File: config.mk
export PLATFORM = ihp-sg13g2
export DESIGN_NAME = irq_unit_flat
export DESIGN_NICKNAME = d
export VERILOG_FILES = /design/src/rtl/irq_unit_if.sv /design/src/rtl/irq_unit.sv /design/src/flat_wrapper.sv
export SDC_FILE = /design/constraint.sdc
export NUM_CORES = 1
export LEC_CHECK = 0
export ABC_CLOCK_PERIOD_IN_PS = 2000
export BUFFER_PORTS_ARGS = -buffer_cell sg13g2_buf_4
export CAP_MARGIN = 20
export CORE_MARGIN = 25
export CORE_UTILIZATION = 54
export DETAILED_ROUTE_END_ITERATION = 10
export PLACE_DENSITY = 0.86
export SYNTH_ARGS = -nofsm -noshare
export SYNTH_HDL_FRONTEND = slang
export SYNTH_SLANG_ARGS = --single-unit
File: constraint.sdc
create_clock -name clk -period 2 [get_ports clk]
set_clock_uncertainty 0.15 [all_clocks]
set_input_delay 0.2 -clock clk [delete_from_list [all_inputs] [get_ports clk]]
set_output_delay 0.2 -clock clk [all_outputs]
set_load 0.02 [all_outputs]
File: src/rtl/irq_unit_if.sv
// irq_unit_if: single-beat data-bus connection between a bus master and the
// irq_unit register block.
//
// Signals:
//   req    master -> slave  request, held until ack
//   we     master -> slave  1 = write, 0 = read
//   addr   master -> slave  byte offset (bits [1:0] ignored by the slave)
//   wdata  master -> slave  write data
//   rdata  slave -> master  read data, valid with ack and held until next ack
//   ack    slave -> master  single-cycle completion pulse
interface irq_unit_if;
  logic        req;
  logic        we;
  logic [5:0]  addr;
  logic [31:0] wdata;
  logic [31:0] rdata;
  logic        ack;

  modport master (
    output req, we, addr, wdata,
    input  rdata, ack
  );

  modport slave (
    input  req, we, addr, wdata,
    output rdata, ack
  );
endinterface

File: src/rtl/irq_unit.sv
// irq_unit: machine-level interrupt sources for the CSR unit.
//   - 64-bit mtime/mtimecmp timer driving MTIP (ip[7])
//   - software interrupt register driving MSIP (ip[3])
//   - edge-triggered external interrupt gateway with pending/enable/claim
//     registers driving MEIP (ip[11])
//
// Ports:
//   clk      core clock
//   rst      asynchronous, active-low reset
//   ext_irq  N_EXT asynchronous external interrupt lines
//   bus      irq_unit_if.slave register bus (req/we/addr/wdata/rdata/ack)
//   ip       32-bit pending vector: bit3 MSIP, bit7 MTIP, bit11 MEIP
//
// Register map (word offsets on addr[5:2]):
//   0x00 MSIP  0x04 mtime lo  0x08 mtime hi  0x0C mtimecmp lo
//   0x10 mtimecmp hi  0x14 PEND (W1C)  0x18 EN  0x1C CLAIM (read clears)
//   0x20 MODE (only with IRQ_LEVEL_EN)
//
// Optional feature: define IRQ_LEVEL_EN to add the MODE register, which makes
// selected lines level-sensitive. Without it every line is edge-triggered and
// 0x20 behaves as an unmapped offset.
module irq_unit #(
  parameter int N_EXT       = 4,
  parameter int SYNC_STAGES = 2
) (
  input  logic             clk,
  input  logic             rst,
  input  logic [N_EXT-1:0] ext_irq,
  irq_unit_if.slave        bus,
  output logic [31:0]      ip
);

  logic        access;
  logic        wr;
  logic        rd;
  logic [3:0]  off;
  logic        unused_addr;

  logic        ack_q;
  logic [31:0] rdata_q;
  logic [31:0] rd_val;

  logic [63:0] mtime;
  logic [63:0] mtimecmp;
  logic        msip;
  logic        mtip_q;
  logic        meip_q;

  logic [SYNC_STAGES-1:0][N_EXT-1:0] sync_q;
  logic [N_EXT-1:0] sync_out;
  logic [N_EXT-1:0] hist;
  logic [N_EXT-1:0] rise;
  logic [N_EXT-1:0] pend;
  logic [N_EXT-1:0] pend_nxt;
  logic [N_EXT-1:0] en;
  logic [N_EXT-1:0] claim_sel;
  logic [4:0]       claim_id;
  logic             claim_hit;
  logic             claim_clr;
`ifdef IRQ_LEVEL_EN
  logic [N_EXT-1:0] mode;
`endif

  // A request is sampled only while ack is low, so a held request completes
  // every second cycle.
  assign access      = bus.req & ~ack_q;
  assign wr          = access & bus.we;
  assign rd          = access & ~bus.we;
  assign off         = bus.addr[5:2];
  assign unused_addr = ^bus.addr[1:0];

  assign bus.ack   = ack_q;
  assign bus.rdata = rdata_q;

  assign ip = {20'b0, meip_q, 3'b0, mtip_q, 3'b0, msip, 3'b0};

  // Synchronizer chain and edge history for the external lines.
  always_ff @(posedge clk or negedge rst) begin
    if (!rst) begin
      sync_q <= '0;
      hist   <= '0;
    end else begin
      sync_q[0] <= ext_irq;
      for (int s = 1; s < SYNC_STAGES; s++) begin
        sync_q[s] <= sync_q[s-1];
      end
      hist <= sync_out;
    end
  end

  assign sync_out = sync_q[SYNC_STAGES-1];
  assign rise     = sync_out & ~hist;

  // Lowest-numbered enabled pending line wins the claim; the loop runs
  // downward so the last match is the lowest index.
  always_comb begin
    claim_hit = 1'b0;
    claim_id  = '0;
    claim_sel = '0;
    for (int i = N_EXT - 1; i >= 0; i--) begin
      if (pend[i] && en[i]) begin
        claim_hit    = 1'b1;
        claim_id     = 5'(i);
        claim_sel    = '0;
        claim_sel[i] = 1'b1;
      end
    end
  end

  assign claim_clr = rd && (off == 4'd7) && claim_hit;

  // Clears are applied before the new edge so a coincident edge wins.
  always_comb begin
    pend_nxt = pend;
    if (wr && (off == 4'd5)) begin
      pend_nxt = pend_nxt & ~bus.wdata[N_EXT-1:0];
    end
    if (claim_clr) begin
      pend_nxt = pend_nxt & ~claim_sel;
    end
    pend_nxt = pend_nxt | rise;
`ifdef IRQ_LEVEL_EN
    pend_nxt = (pend_nxt & ~mode) | (sync_out & mode);
`endif
  end

  // Read multiplexer.
  always_comb begin
    rd_val = '0;
    case (off)
      4'd0: rd_val = {31'b0, msip};
      4'd1: rd_val = mtime[31:0];
      4'd2: rd_val = mtime[63:32];
      4'd3: rd_val = mtimecmp[31:0];
      4'd4: rd_val = mtimecmp[63:32];
      4'd5: rd_val = {{(32-N_EXT){1'b0}}, pend};
      4'd6: rd_val = {{(32-N_EXT){1'b0}}, en};
      4'd7: rd_val = claim_hit ? ({27'b0, claim_id} + 32'd1) : 32'd0;
`ifdef IRQ_LEVEL_EN
      4'd8: rd_val = {{(32-N_EXT){1'b0}}, mode};
`endif
      default: rd_val = '0;
    endcase
  end

  // Bus response: ack one cycle after the sampled request, rdata loaded with it.
  always_ff @(posedge clk or negedge rst) begin
    if (!rst) begin
      ack_q   <= 1'b0;
      rdata_q <= '0;
    end else begin
      ack_q <= access;
      if (access) begin
        rdata_q <= rd_val;
      end
    end
  end

  // Timer: a half-word write replaces that half and suppresses the increment.
  always_ff @(posedge clk or negedge rst) begin
    if (!rst) begin
      mtime    <= '0;
      mtimecmp <= '1;
      mtip_q   <= 1'b0;
    end else begin
      if (wr && (off == 4'd1)) begin
        mtime[31:0] <= bus.wdata;
      end else if (wr && (off == 4'd2)) begin
        mtime[63:32] <= bus.wdata;
      end else begin
        mtime <= mtime + 64'd1;
      end
      if (wr && (off == 4'd3)) begin
        mtimecmp[31:0] <= bus.wdata;
      end
      if (wr && (off == 4'd4)) begin
        mtimecmp[63:32] <= bus.wdata;
      end
      mtip_q <= (mtime >= mtimecmp);
    end
  end

  // Software interrupt, gateway state and MEIP.
  always_ff @(posedge clk or negedge rst) begin
    if (!rst) begin
      msip   <= 1'b0;
      en     <= '0;
      pend   <= '0;
      meip_q <= 1'b0;
`ifdef IRQ_LEVEL_EN
      mode   <= '0;
`endif
    end else begin
      if (wr && (off == 4'd0)) begin
        msip <= bus.wdata[0];
      end
      if (wr && (off == 4'd6)) begin
        en <= bus.wdata[N_EXT-1:0];
      end
`ifdef IRQ_LEVEL_EN
      if (wr && (off == 4'd8)) begin
        mode <= bus.wdata[N_EXT-1:0];
      end
`endif
      pend   <= pend_nxt;
      meip_q <= |(pend & en);
    end
  end

endmodule

File: src/flat_wrapper.sv
// flat-port wrapper written by rule: the top's interface ports become plain ports
module irq_unit_flat 
#(
  parameter int N_EXT       = 4,
  parameter int SYNC_STAGES = 2
)
  (clk, rst, ext_irq, ip, bus_req, bus_we, bus_addr, bus_wdata, bus_rdata, bus_ack);
  irq_unit_if bus_i ();
  input  logic clk;
  input  logic rst;
  input  logic [N_EXT-1:0] ext_irq;
  output logic [31:0] ip;
  input wire logic [$bits(bus_i.req)-1:0] bus_req;
  input wire logic [$bits(bus_i.we)-1:0] bus_we;
  input wire logic [$bits(bus_i.addr)-1:0] bus_addr;
  input wire logic [$bits(bus_i.wdata)-1:0] bus_wdata;
  output wire logic [$bits(bus_i.rdata)-1:0] bus_rdata;
  output wire logic [$bits(bus_i.ack)-1:0] bus_ack;
  assign bus_i.req = bus_req;
  assign bus_i.we = bus_we;
  assign bus_i.addr = bus_addr;
  assign bus_i.wdata = bus_wdata;
  assign bus_rdata = bus_i.rdata;
  assign bus_ack = bus_i.ack;
  irq_unit #(.N_EXT(N_EXT), .SYNC_STAGES(SYNC_STAGES)) u_core (.clk(clk), .rst(rst), .ext_irq(ext_irq), .bus(bus_i), .ip(ip));
endmodule
==> results by group, run 1 <==
Clock tree
  – Longest Clk Path Bufs: 3
  – Later-pin clock latency in the skew report: 0.38 ns
  – Clock slew seen by the registers of the worst setup and hold paths: 0.03 ns
  – Number of buffers inserted during clock tree synthesis: 49
  – Clk root buf: sg13g2_buf_8
  – TritonCTS sink count: 184
  – H-Tree Level Count: 5
  – TritonCTS clock tree: built

Die
  – Die Wd: 243 µm
  – Floorplan core area: 36400 µm²
  – Initial core utilization: 55.4%
  – Die ar.: 59100 µm²
  – # IOs: 111
  – Vertical extent of the die: 243 µm
  – Number of rows created at floorplan: 50
  – Well-Tap Cells: 0

Power and ir drop
  – Largest vdd supply drop: 14.3 mV
  – Logic gate share of total power: 17.8%
  – Internal power summed over all cells: 0.00917 W
  – Proportion of power drawn by the clock network: 29.5%
  – PD cells: 515 nW/µm²
  – Switching part of the total: 24.2%
  – Leakage component of the power: 970 nW
  – Net switching power: 0.00293 W
  – Sequential cell fraction of total power: 52.6%
  – Total power draw: 0.0121 W

STA
  – Highest attainable clock frequency: 521 MHz
  – Pins over their fanout limit: 1
  – Setup slack after layout: 0.0812 ns
  – Worst slew margin: 85.1%
  – Final max-slew violation count: 0
  – Unrepaired setup endpoints after global routing: yes
  – Summed negative setup slack over all endpoints: 0 ns
  – Period minus WS final: 1.92 ns
  – Count of endpoints failing hold in the final timing report: 0
  – Final setup fails: 0
  – Transition time of the tightest slew-check pin: 0.372 ns
  – Share of the cycle needed by the critical path after routing: 95.9%

Synthesis
  – Register bit total from synthesis: 184
  – Library cells used by synthesis: 34
  – Cell area after technology mapping: 20100 µm²
  – Post-Synthesis Cells: 1354
  – Fraction of the yosys area taken by sequential cells: 44.7%
  – Syn_area_per_cell: 14.9 µm²
  – Top_reg_cell synth: sg13g2_dfrbpq_1
  – Syn. warnings: 1

Critical path
  – Worst path arrival time: 2.00 ns
  – Critical setup path kind: flip-flop to flip-flop
  – Critical-path maximum fanout: 8
  – Reg2reg path depth: 9
  – Setup crit end kind: flip-flop
  – Critical path data required time: 2.08 ns
  – Critical Path Start Type: flip-flop

Placement
  – RePlAce Congestion: 0.545
  – Post-DP HPWL: 37500 µm
  – Number of instances in the placed design: 1475
  – Worst slack at placement: 0.0672 ns
  – Total of buffers placed on input and output ports: 79

Cells and area
  – Area growth, synth to finish: 16.6%
  – Fraction of final layout cells with drive strength greater than 1: 10.3%
  – Post-layout util: 64.6%
  – Final net count: 1612
  – Highest-count cells in the layout ignoring fill and taps: sg13g2_o21ai_1, sg13g2_dfrbpq_1, sg13g2_buf_1
  – Commonest non-fill, non-tap cell in the layout: sg13g2_o21ai_1
  – Area occupied by registers: 9020 µm²
  – Non-filler instance count after layout: 1572
  – Number of filler cells placed in the layout: 1797
  – Multi-input logic area: 9120 µm²
  – Ant. Diodes: 0

Route
  – Average vias per placed instance: 6.98
  – Final wirelength: 49000 µm
  – 1st-pass router iterations: 5
  – Number of remaining DRC errors: 0
  – Final antenna-violating net count: 0
  – Drt wl/cell: 31.2 µm
  – Via Count: 10969
  – Number of DRC violations after detailed-routing iteration 0: 1060

Global route
  – GRT Resource Usage Total: 10.9%
  – Maximum number of pins on one net before global-route repair: 17
  – Antenna violations before repair: 0
  – Global-route wire length before repair: 75000 µm
  – Global-route congestion overflow total: 0
  – Vias in the first global route: 10458

Outcome
  – Failing checks: max-fanout violations
  – Result of the run: finished with violations

Hold path
  – Number of cells on the worst hold path: 0
  – Min-Delay Path Class: flip-flop to flip-flop

Run
  – # Max-Cap Violations: 0
state kept, by name (all words and copies together), names as in the netlist, 4 cells and up:
signal            count
u_core.sync_out       4
u_core.hist           4
u_core.pend           4
u_core.mtimecmp      64
u_core.bus.rdata     32
u_core.sync_q         4
u_core.mtime         64
u_core.en             4
worst max-delay path: stages, from the launching register on:
cell and delay (ns):
sg13g2_dfrbpq_2 0.24, sg13g2_and2_2 0.14, sg13g2_and4_1 0.20, sg13g2_and4_1 0.19
sg13g2_nand4_1 0.17, sg13g2_buf_8 0.14, sg13g2_nor3_2 0.16, sg13g2_and3_2 0.20
sg13g2_o21ai_1 0.07, sg13g2_a221oi_1 0.13
logic make-up (layout without fill, tap and decap cells):
kind of cell	count (synthesis)	count (layout)	synth area share, %
AND/OR/NAND/NOR	452	452	19.5
AO/OA/AOI/OAI	411	411	20.5
buffers and inverters	244	434	10.0
flip-flops	184	184	44.7
other	1	29	0.0360
multiplexers	32	32	2.98
XOR/XNOR	30	30	2.16
repair_timing:
| item | 4_1_cts | 5_1_grt |
|---|---|---|
| setup endpoints to repair | 1 | 13 |
| hold buffers | 38 | 0 |
| hold endpoints to repair | 144 | 0 |
| resized for setup | 1 | 3 |
| setup buffers | 0 | 2 |
| pin swaps | 0 | 9 |
through the flow:
stage	hold WS, ns	instance area [µm²]
final	0.0433	23500
after global routing	0.0314	23500
after CTS	0.0209	23500
after detailed placement	0.0377	21300
after global placement	0.0348	21300
after floorplan	0.0336	20400
path summary, 6_finish.rpt:
path,startpoint,slack (ns),endpoint
max in group asynchronous,rst,0.79,u_core.bus.rdata[16]
min reg2reg,u_core.sync_q[0],0.04,u_core.sync_out[0]
min,u_core.sync_q[0],0.04,u_core.sync_out[0]
min in group asynchronous,rst,0.26,u_core.hist[0]
max,u_core.mtime[15],0.08,u_core.mtime[63]
max reg2reg,u_core.mtime[15],0.08,u_core.mtime[63]
power by group through the flow:
stage / Clock [W] / Sequential [W] / Combinational (W)
after global routing: 0.00374 / 0.00644 / 0.00236
after CTS: 0.00358 / 0.00635 / 0.00211
after detailed placement: 0 / 0.00638 / 0.00203
final: 0.00357 / 0.00637 / 0.00216
after global placement: 0 / 0.00635 / 0.00195
after floorplan: 0 / 0.00617 / 0.00165
cell type report:
class	instances	area share (%)
clock inverter	8	0.185
tie	29	0.895
clock buffer	49	6.40
multi-input combinational	925	38.8
sequential	184	38.4
inverter	65	1.51
timing repair buffer	312	13.8
metal layers:
layer | GRT usage [%] | wire length (µm) | part of all wire [%] | up-vias
Metal1 | - | - | - | 5239
Metal2 | 26.2 | 22500 | 46 | 5070
Metal3 | 17.5 | 22400 | 46 | 649
Metal4 | 0.917 | 4020 | 8.2 | 11
Metal5 | 0.0590 | 104 | 0.21 | -
cell usage after synthesis (18+ instances only):
library cell | instances | area, µm²
sg13g2_dfrbpq_1 | 184 | 9010
sg13g2_a221oi_1 | 42 | 610
sg13g2_inv_1 | 65 | 354
sg13g2_nand4_1 | 19 | 207
sg13g2_nor2_1 | 105 | 762
sg13g2_a21oi_1 | 89 | 807
sg13g2_buf_1 | 129 | 936
sg13g2_nand2b_1 | 46 | 417
sg13g2_and2_1 | 38 | 345
sg13g2_a21o_1 | 20 | 254
sg13g2_buf_4 | 21 | 305
sg13g2_nand3_1 | 42 | 381
sg13g2_a22oi_1 | 60 | 651
sg13g2_o21ai_1 | 200 | 1810
sg13g2_nand2_1 | 108 | 784
sg13g2_mux2_1 | 31 | 562
sg13g2_buf_2 | 18 | 163
sg13g2_nor3_1 | 32 | 290
sg13g2_xnor2_1 | 21 | 305
(Power assumes the default switching activity.)
==> run 2, diff against run 1 <==
--- a/config.mk
+++ b/config.mk
@@ -8,10 +8,13 @@
 export ABC_CLOCK_PERIOD_IN_PS = 2000
 export BUFFER_PORTS_ARGS = -buffer_cell sg13g2_buf_4
 export CAP_MARGIN = 20
+export CELL_PAD_IN_SITES_DETAIL_PLACEMENT = 0
+export CELL_PAD_IN_SITES_GLOBAL_PLACEMENT = 1
 export CORE_MARGIN = 25
-export CORE_UTILIZATION = 54
+export CORE_UTILIZATION = 43
 export DETAILED_ROUTE_END_ITERATION = 10
-export PLACE_DENSITY = 0.86
+export PLACE_DENSITY = 0.87
+export SKIP_LAST_GASP = 1
 export SYNTH_ARGS = -nofsm -noshare
 export SYNTH_HDL_FRONTEND = slang
 export SYNTH_SLANG_ARGS = --single-unit
==> run 2 against run 1 <==
- the flow still finishes with violations (max-fanout violations)
- fmax rose by 1.4%
- first-iteration DRC count fell by 42%
- setup slack improved by 0.026 ns
- global-route usage fell by 2.1 points
- cell count fell by 1.0%
- total power fell by 0.81%
- sequential share of layout area rose by 0.19 points
- critical path type unchanged
- critical endpoint unchanged
==> results by group, run 2 (same netlist as run 1, synthesis figures left out) <==
STA
  – Pins over their fanout limit: 1
  – Summed negative setup slack over all endpoints: 0 ns
  – Final setup fails: 0
  – Period minus WS final: 1.89 ns
  – Count of endpoints failing hold in the final timing report: 0
  – Final max-slew violation count: 0
  – Share of the cycle needed by the critical path after routing: 94.6%
  – Worst slew margin: 84.6%
  – Transition time of the tightest slew-check pin: 0.386 ns
  – Highest attainable clock frequency: 528 MHz
  – Unrepaired setup endpoints after global routing: no

Power and ir drop
  – Leakage component of the power: 1540 nW
  – PD cells: 513 nW/µm²
  – Total power draw: 0.0120 W
  – Largest vdd supply drop: 7.27 mV

Global route
  – GRT Resource Usage Total: 8.79%
  – Maximum number of pins on one net before global-route repair: 17
  – Antenna violations before repair: 0
  – Global-route congestion overflow total: 0
  – Global-route wire length before repair: 73500 µm
  – Vias in the first global route: 10261

Die
  – Floorplan core area: 45700 µm²
  – Initial core utilization: 44.1%
  – Vertical extent of the die: 266 µm
  – Die ar.: 71000 µm²
  – Number of rows created at floorplan: 56
  – Well-Tap Cells: 0
  – Die Wd: 266 µm
  – # IOs: 111

Route
  – Average vias per placed instance: 6.63
  – Number of remaining DRC errors: 0
  – Number of DRC violations after detailed-routing iteration 0: 618
  – Final antenna-violating net count: 0
  – Via Count: 10322
  – 1st-pass router iterations: 5
  – Final wirelength: 48200 µm
  – Drt wl/cell: 31.0 µm

Outcome
  – Result of the run: finished with violations
  – Failing checks: max-fanout violations

Hold path
  – Number of cells on the worst hold path: 0
  – Min-Delay Path Class: flip-flop to flip-flop
  – Worst hold endpoint: u_core.sync_out[1]
  – Startpoint of the lowest-slack hold path: u_core.sync_q[1]

Clock tree
  – Longest Clk Path Bufs: 3
  – Number of buffers inserted during clock tree synthesis: 49
  – Clk root buf: sg13g2_buf_8
  – Clock slew seen by the registers of the worst setup and hold paths: 0.03 ns
  – Later-pin clock latency in the skew report: 0.38 ns
  – TritonCTS sink count: 184
  – H-Tree Level Count: 5
  – TritonCTS clock tree: built

Placement
  – Post-DP HPWL: 37500 µm
  – RePlAce Congestion: 0.500
  – Post-place instance area: 21200 µm²
  – Total of buffers placed on input and output ports: 79
  – Number of instances in the placed design: 1460

Critical path
  – Critical Path Start Type: flip-flop
  – Cell with the largest stage delay on the worst path: sg13g2_dfrbpq_1
  – Ordered cell list for the critical path: and3_2 > and3_2 > and4_1 > nand4_1 > buf_4 > nor3_2 > and3_2 > o21ai_1 > a221oi_1
  – Stage delay of the slowest cell on the critical path: 0.24 ns
  – Reg2reg path depth: 9
  – Dominant cell type by count on the critical path: sg13g2_and3_2
  – Worst reg2reg setup slack: 0.11 ns
  – Worst path arrival time: 1.98 ns
  – Setup crit end kind: flip-flop
  – Endpoint of the worst-slack reg-to-reg timing path: u_core.mtime[63]
  – Critical setup path kind: flip-flop to flip-flop
  – Startpoint of the worst-slack reg-to-reg timing path: u_core.mtime[2]
  – Critical path data required time: 2.09 ns
  – Critical-path maximum fanout: 5

Cells and area
  – Layout Cell Area excl Fill: 23400 µm²
  – Ant. Diodes: 0
  – Highest-count cells in the layout ignoring fill and taps: sg13g2_o21ai_1, sg13g2_dfrbpq_1, sg13g2_buf_1
  – Post-layout util: 51.1%
  – Non-filler instance count after layout: 1556
  – Final net count: 1596
  – Commonest non-fill, non-tap cell in the layout: sg13g2_o21ai_1
  – Area growth, synth to finish: 16.1%
  – Fraction of final layout cells with drive strength greater than 1: 10.5%

Run
  – # Max-Cap Violations: 0
run 2: cell types whose count changed in the layout (fill, tap and decap cells not counted), sizes merged:
cell	change
buf	-16
run 2: how the worst max path moves through the flow:
stage	slack, ns	cells after the start	start	to
2_1_floorplan	0.10	14	u_core.mtime[1]	u_core.mtime[43]
3_3_place_gp	0.08	9	bus_req	u_core.mtime[33]
3_5_place_dp	0.02	9	bus_req	u_core.mtime[33]
4_1_cts	0.09	10	bus_addr[5]	u_core.mtime[15]
5_1_grt	0.02	8	u_core.mtime[15]	u_core.mtip_q
6_report	0.11	9	u_core.mtime[2]	u_core.mtime[63]
run 2: metal layers:
metal	routed length (µm)	up-vias	track usage, %
Metal2	23300	4754	20.7
Metal5	0	-	0
Metal3	22500	386	14.8
Metal1	-	5182	-
Metal4	2340	0	0.227
run 2: critical path, delay by kind of cell (launching register included):
kind | cells | cell delay (ns)
buffers and inverters | 1 | 0.12
AO/OA/AOI/OAI | 2 | 0.18
flip-flops | 1 | 0.24
AND/OR/NAND/NOR | 6 | 1.05
run 2: repair_timing:
action,4_1_cts,5_1_grt
gates resized for setup,0,4
endpoints found under the hold margin,145,0
hold buffers,38,0
endpoints found under the setup margin,0,20
setup buffers,0,1
run 2: layout make-up:
cell class,count,area [µm²]
fillers,2643,22300
multi-input cells,925,9120
flip-flops and latches,184,9020
repair buffers,296,3140
clock buffers,49,1500
inverters,65,354
tie cells,29,210
clock inverters,8,43.5
run 2: where the power goes:
part           internal (W)  switching (W)  total [W]
clock network       0.00239        0.00119    0.00358
logic              0.000899        0.00113    0.00203
registers           0.00586       0.000545    0.00640
run 2: stage by stage:
stage               hold WS (ns)  worst slack (ns)
floorplan                 0.0336             0.101
finish                    0.0427             0.107
global placement          0.0341            0.0819
global route              0.0356            0.0200
CTS                       0.0217            0.0858
detailed placement        0.0356            0.0197
==> run 3, diff against run 2 <==
==> constraint.sdc (replaced) <==
create_clock -name clk -period 2 [get_ports clk]
set_clock_uncertainty 0.15 [all_clocks]
set_input_delay 0 -clock clk [delete_from_list [all_inputs] [get_ports clk]]
set_output_delay 0 -clock clk [all_outputs]
set_load 0.02 [all_outputs]
==> run 3 against run 2 <==
- the run still ends with max-fanout violations unresolved
- cell count up 1.7%
- critical path depth unchanged
- setup slack better by 0.0084 ns
- clock power about the same
- fmax up 0.44%
- critical endpoint unchanged
- first-iteration DRC count up 3.9%
- highest routed layer is now Metal5
- flip-flop and latch count unchanged
- total power up 0.34%
==> results by group, run 3 (same netlist as run 1, synthesis figures left out) <==
Critical path
  – Critical setup path kind: flip-flop to flip-flop
  – Critical path data required time: 2.08 ns
  – Critical-path maximum fanout: 8
  – Setup crit end kind: flip-flop
  – Beginning of the critical path: u_core.mtime[9]
  – Startpoint of the worst-slack reg-to-reg timing path: u_core.mtime[9]
  – Worst path arrival time: 1.97 ns
  – Critical Path Start Type: flip-flop

Outcome
  – Result of the run: finished with violations
  – Failing checks: max-fanout violations

Cells and area
  – Layout Cell Area excl Fill: 23800 µm²
  – Highest-count cells in the layout ignoring fill and taps: sg13g2_o21ai_1, sg13g2_dfrbpq_1, sg13g2_buf_1
  – Non-filler instance count after layout: 1582
  – Commonest non-fill, non-tap cell in the layout: sg13g2_o21ai_1
  – Area growth, synth to finish: 18.2%
  – Multi-input logic area: 9120 µm²
  – Area occupied by registers: 9020 µm²
  – Ant. Diodes: 0
  – Number of filler cells placed in the layout: 2624
  – Final net count: 1622
  – Fraction of final layout cells with drive strength greater than 1: 10.5%

STA
  – Unrepaired setup endpoints after global routing: no
  – Count of endpoints failing hold in the final timing report: 0
  – Summed negative setup slack over all endpoints: 0 ns
  – Worst slew margin: 86.0%
  – Highest attainable clock frequency: 531 MHz
  – Transition time of the tightest slew-check pin: 0.350 ns
  – Pins over their fanout limit: 1
  – Period minus WS final: 1.88 ns
  – Final setup fails: 0
  – Final max-slew violation count: 0
  – Share of the cycle needed by the critical path after routing: 94.2%

Placement
  – Post-DP HPWL: 37600 µm
  – RePlAce Congestion: 0.493
  – Total of buffers placed on input and output ports: 79
  – Post-place instance area: 21200 µm²
  – Number of instances in the placed design: 1458

Clock tree
  – Later-pin clock latency in the skew report: 0.38 ns
  – H-Tree Level Count: 5
  – Clk root buf: sg13g2_buf_8
  – Longest Clk Path Bufs: 3
  – Number of buffers inserted during clock tree synthesis: 49
  – TritonCTS sink count: 184
  – TritonCTS clock tree: built
  – Clock slew seen by the registers of the worst setup and hold paths: 0.03 ns

Hold path
  – Startpoint of the lowest-slack hold path: bus_wdata[25]
  – Min-Delay Path Class: primary input to flip-flop

Die
  – Initial core utilization: 44.1%
  – Die Wd: 266 µm
  – Number of rows created at floorplan: 56
  – Floorplan core area: 45700 µm²
  – # IOs: 111
  – Die ar.: 71000 µm²
  – Well-Tap Cells: 0
  – Vertical extent of the die: 266 µm

Power and ir drop
  – PD cells: 506 nW/µm²
  – Leakage component of the power: 1520 nW
  – Largest vdd supply drop: 11.3 mV

Route
  – Average vias per placed instance: 6.66
  – Via Count: 10531
  – Drt wl/cell: 30.8 µm
  – Final wirelength: 48800 µm
  – Final antenna-violating net count: 0
  – 1st-pass router iterations: 5
  – Number of remaining DRC errors: 0
  – Number of DRC violations after detailed-routing iteration 0: 642

Run
  – # Max-Cap Violations: 0

Global route
  – Vias in the first global route: 10232
  – GRT Resource Usage Total: 8.84%
  – Antenna violations before repair: 0
  – Global-route wire length before repair: 73800 µm
  – Global-route congestion overflow total: 0
  – Maximum number of pins on one net before global-route repair: 17
==> run 3: changes by cell type in the layout (fill, tap and decap cells not counted), sizes merged <==
cell         before  now
buf             307  304
dlygate4sd3      38   67
==> run 3: power breakdown <==
part           internal (W)  switching (W)  total [W]
Clock               0.00239        0.00121    0.00359
Sequential          0.00586       0.000553    0.00641
Combinational      0.000925        0.00112    0.00204
==> run 3: worst paths after layout <==
path	to	cells after the start	slack, ns
setup / recovery	u_core.mtime[63]	9	0.12
hold / removal	u_core.mtimecmp[57]	3	0.02
setup reg to reg	u_core.mtime[63]	9	0.12
hold reg to reg	u_core.sync_out[0]	0	0.04
max in group asynchronous	u_core.mtime[15]	5	0.94
min in group asynchronous	u_core.pend[2]	3	0.19
==> run 3: repair_timing <==
item / in CTS / in global routing
hold endpoints to repair: 190 / 12
setup endpoints to repair: 0 / 35
hold buffers: 59 / 8
resized for setup: 0 / 9
setup buffers: 0 / 0
==> run 3: per-stage QoR <==
stage	hold WS, ns	utilization, %	power [W]	worst slack (ns)
finish	0.0186	52.1	0.0120	0.116
CTS	0.000243	51.8	0.0120	0.0494
global route	0.00672	52.1	0.0125	0.00892
floorplan	-0.118	-	0.00782	0.101
detailed placement	-0.0580	46.3	0.00836	0.0700
global placement	-0.0578	46.3	0.00829	0.0802
==> run 3: per-layer routing <==
| metal | vias to the layer above | track usage, % | routed length (µm) | share of wire (%) |
|---|---|---|---|---|
| Metal3 | 425 | 14.8 | 22500 | 46 |
| Metal4 | 12 | 0.340 | 2620 | 5.4 |
| Metal2 | 4864 | 20.8 | 23500 | 48 |
| Metal1 | 5230 | - | - | - |
| Metal5 | - | 0 | 112 | 0.23 |
==> run 3: worst max-delay path, stage by stage (launching register included) <==
cell,delay (ns)
sg13g2_dfrbpq_1,0.24
sg13g2_and4_1,0.20
sg13g2_and3_2,0.18
sg13g2_and4_1,0.20
sg13g2_nand4_1,0.12
sg13g2_buf_2,0.16
sg13g2_nor3_2,0.12
sg13g2_and3_2,0.18
sg13g2_o21ai_1,0.06
sg13g2_a221oi_1,0.14
==> run 3: final cells by class <==
class	count	share of cell area (%)
clock buffers	49	6.31
clock inverters	8	0.183
inverters	65	1.49
multi-input cells	925	38.3
flip-flops and latches	184	37.8
tie cells	29	0.883
repair buffers	322	15.0
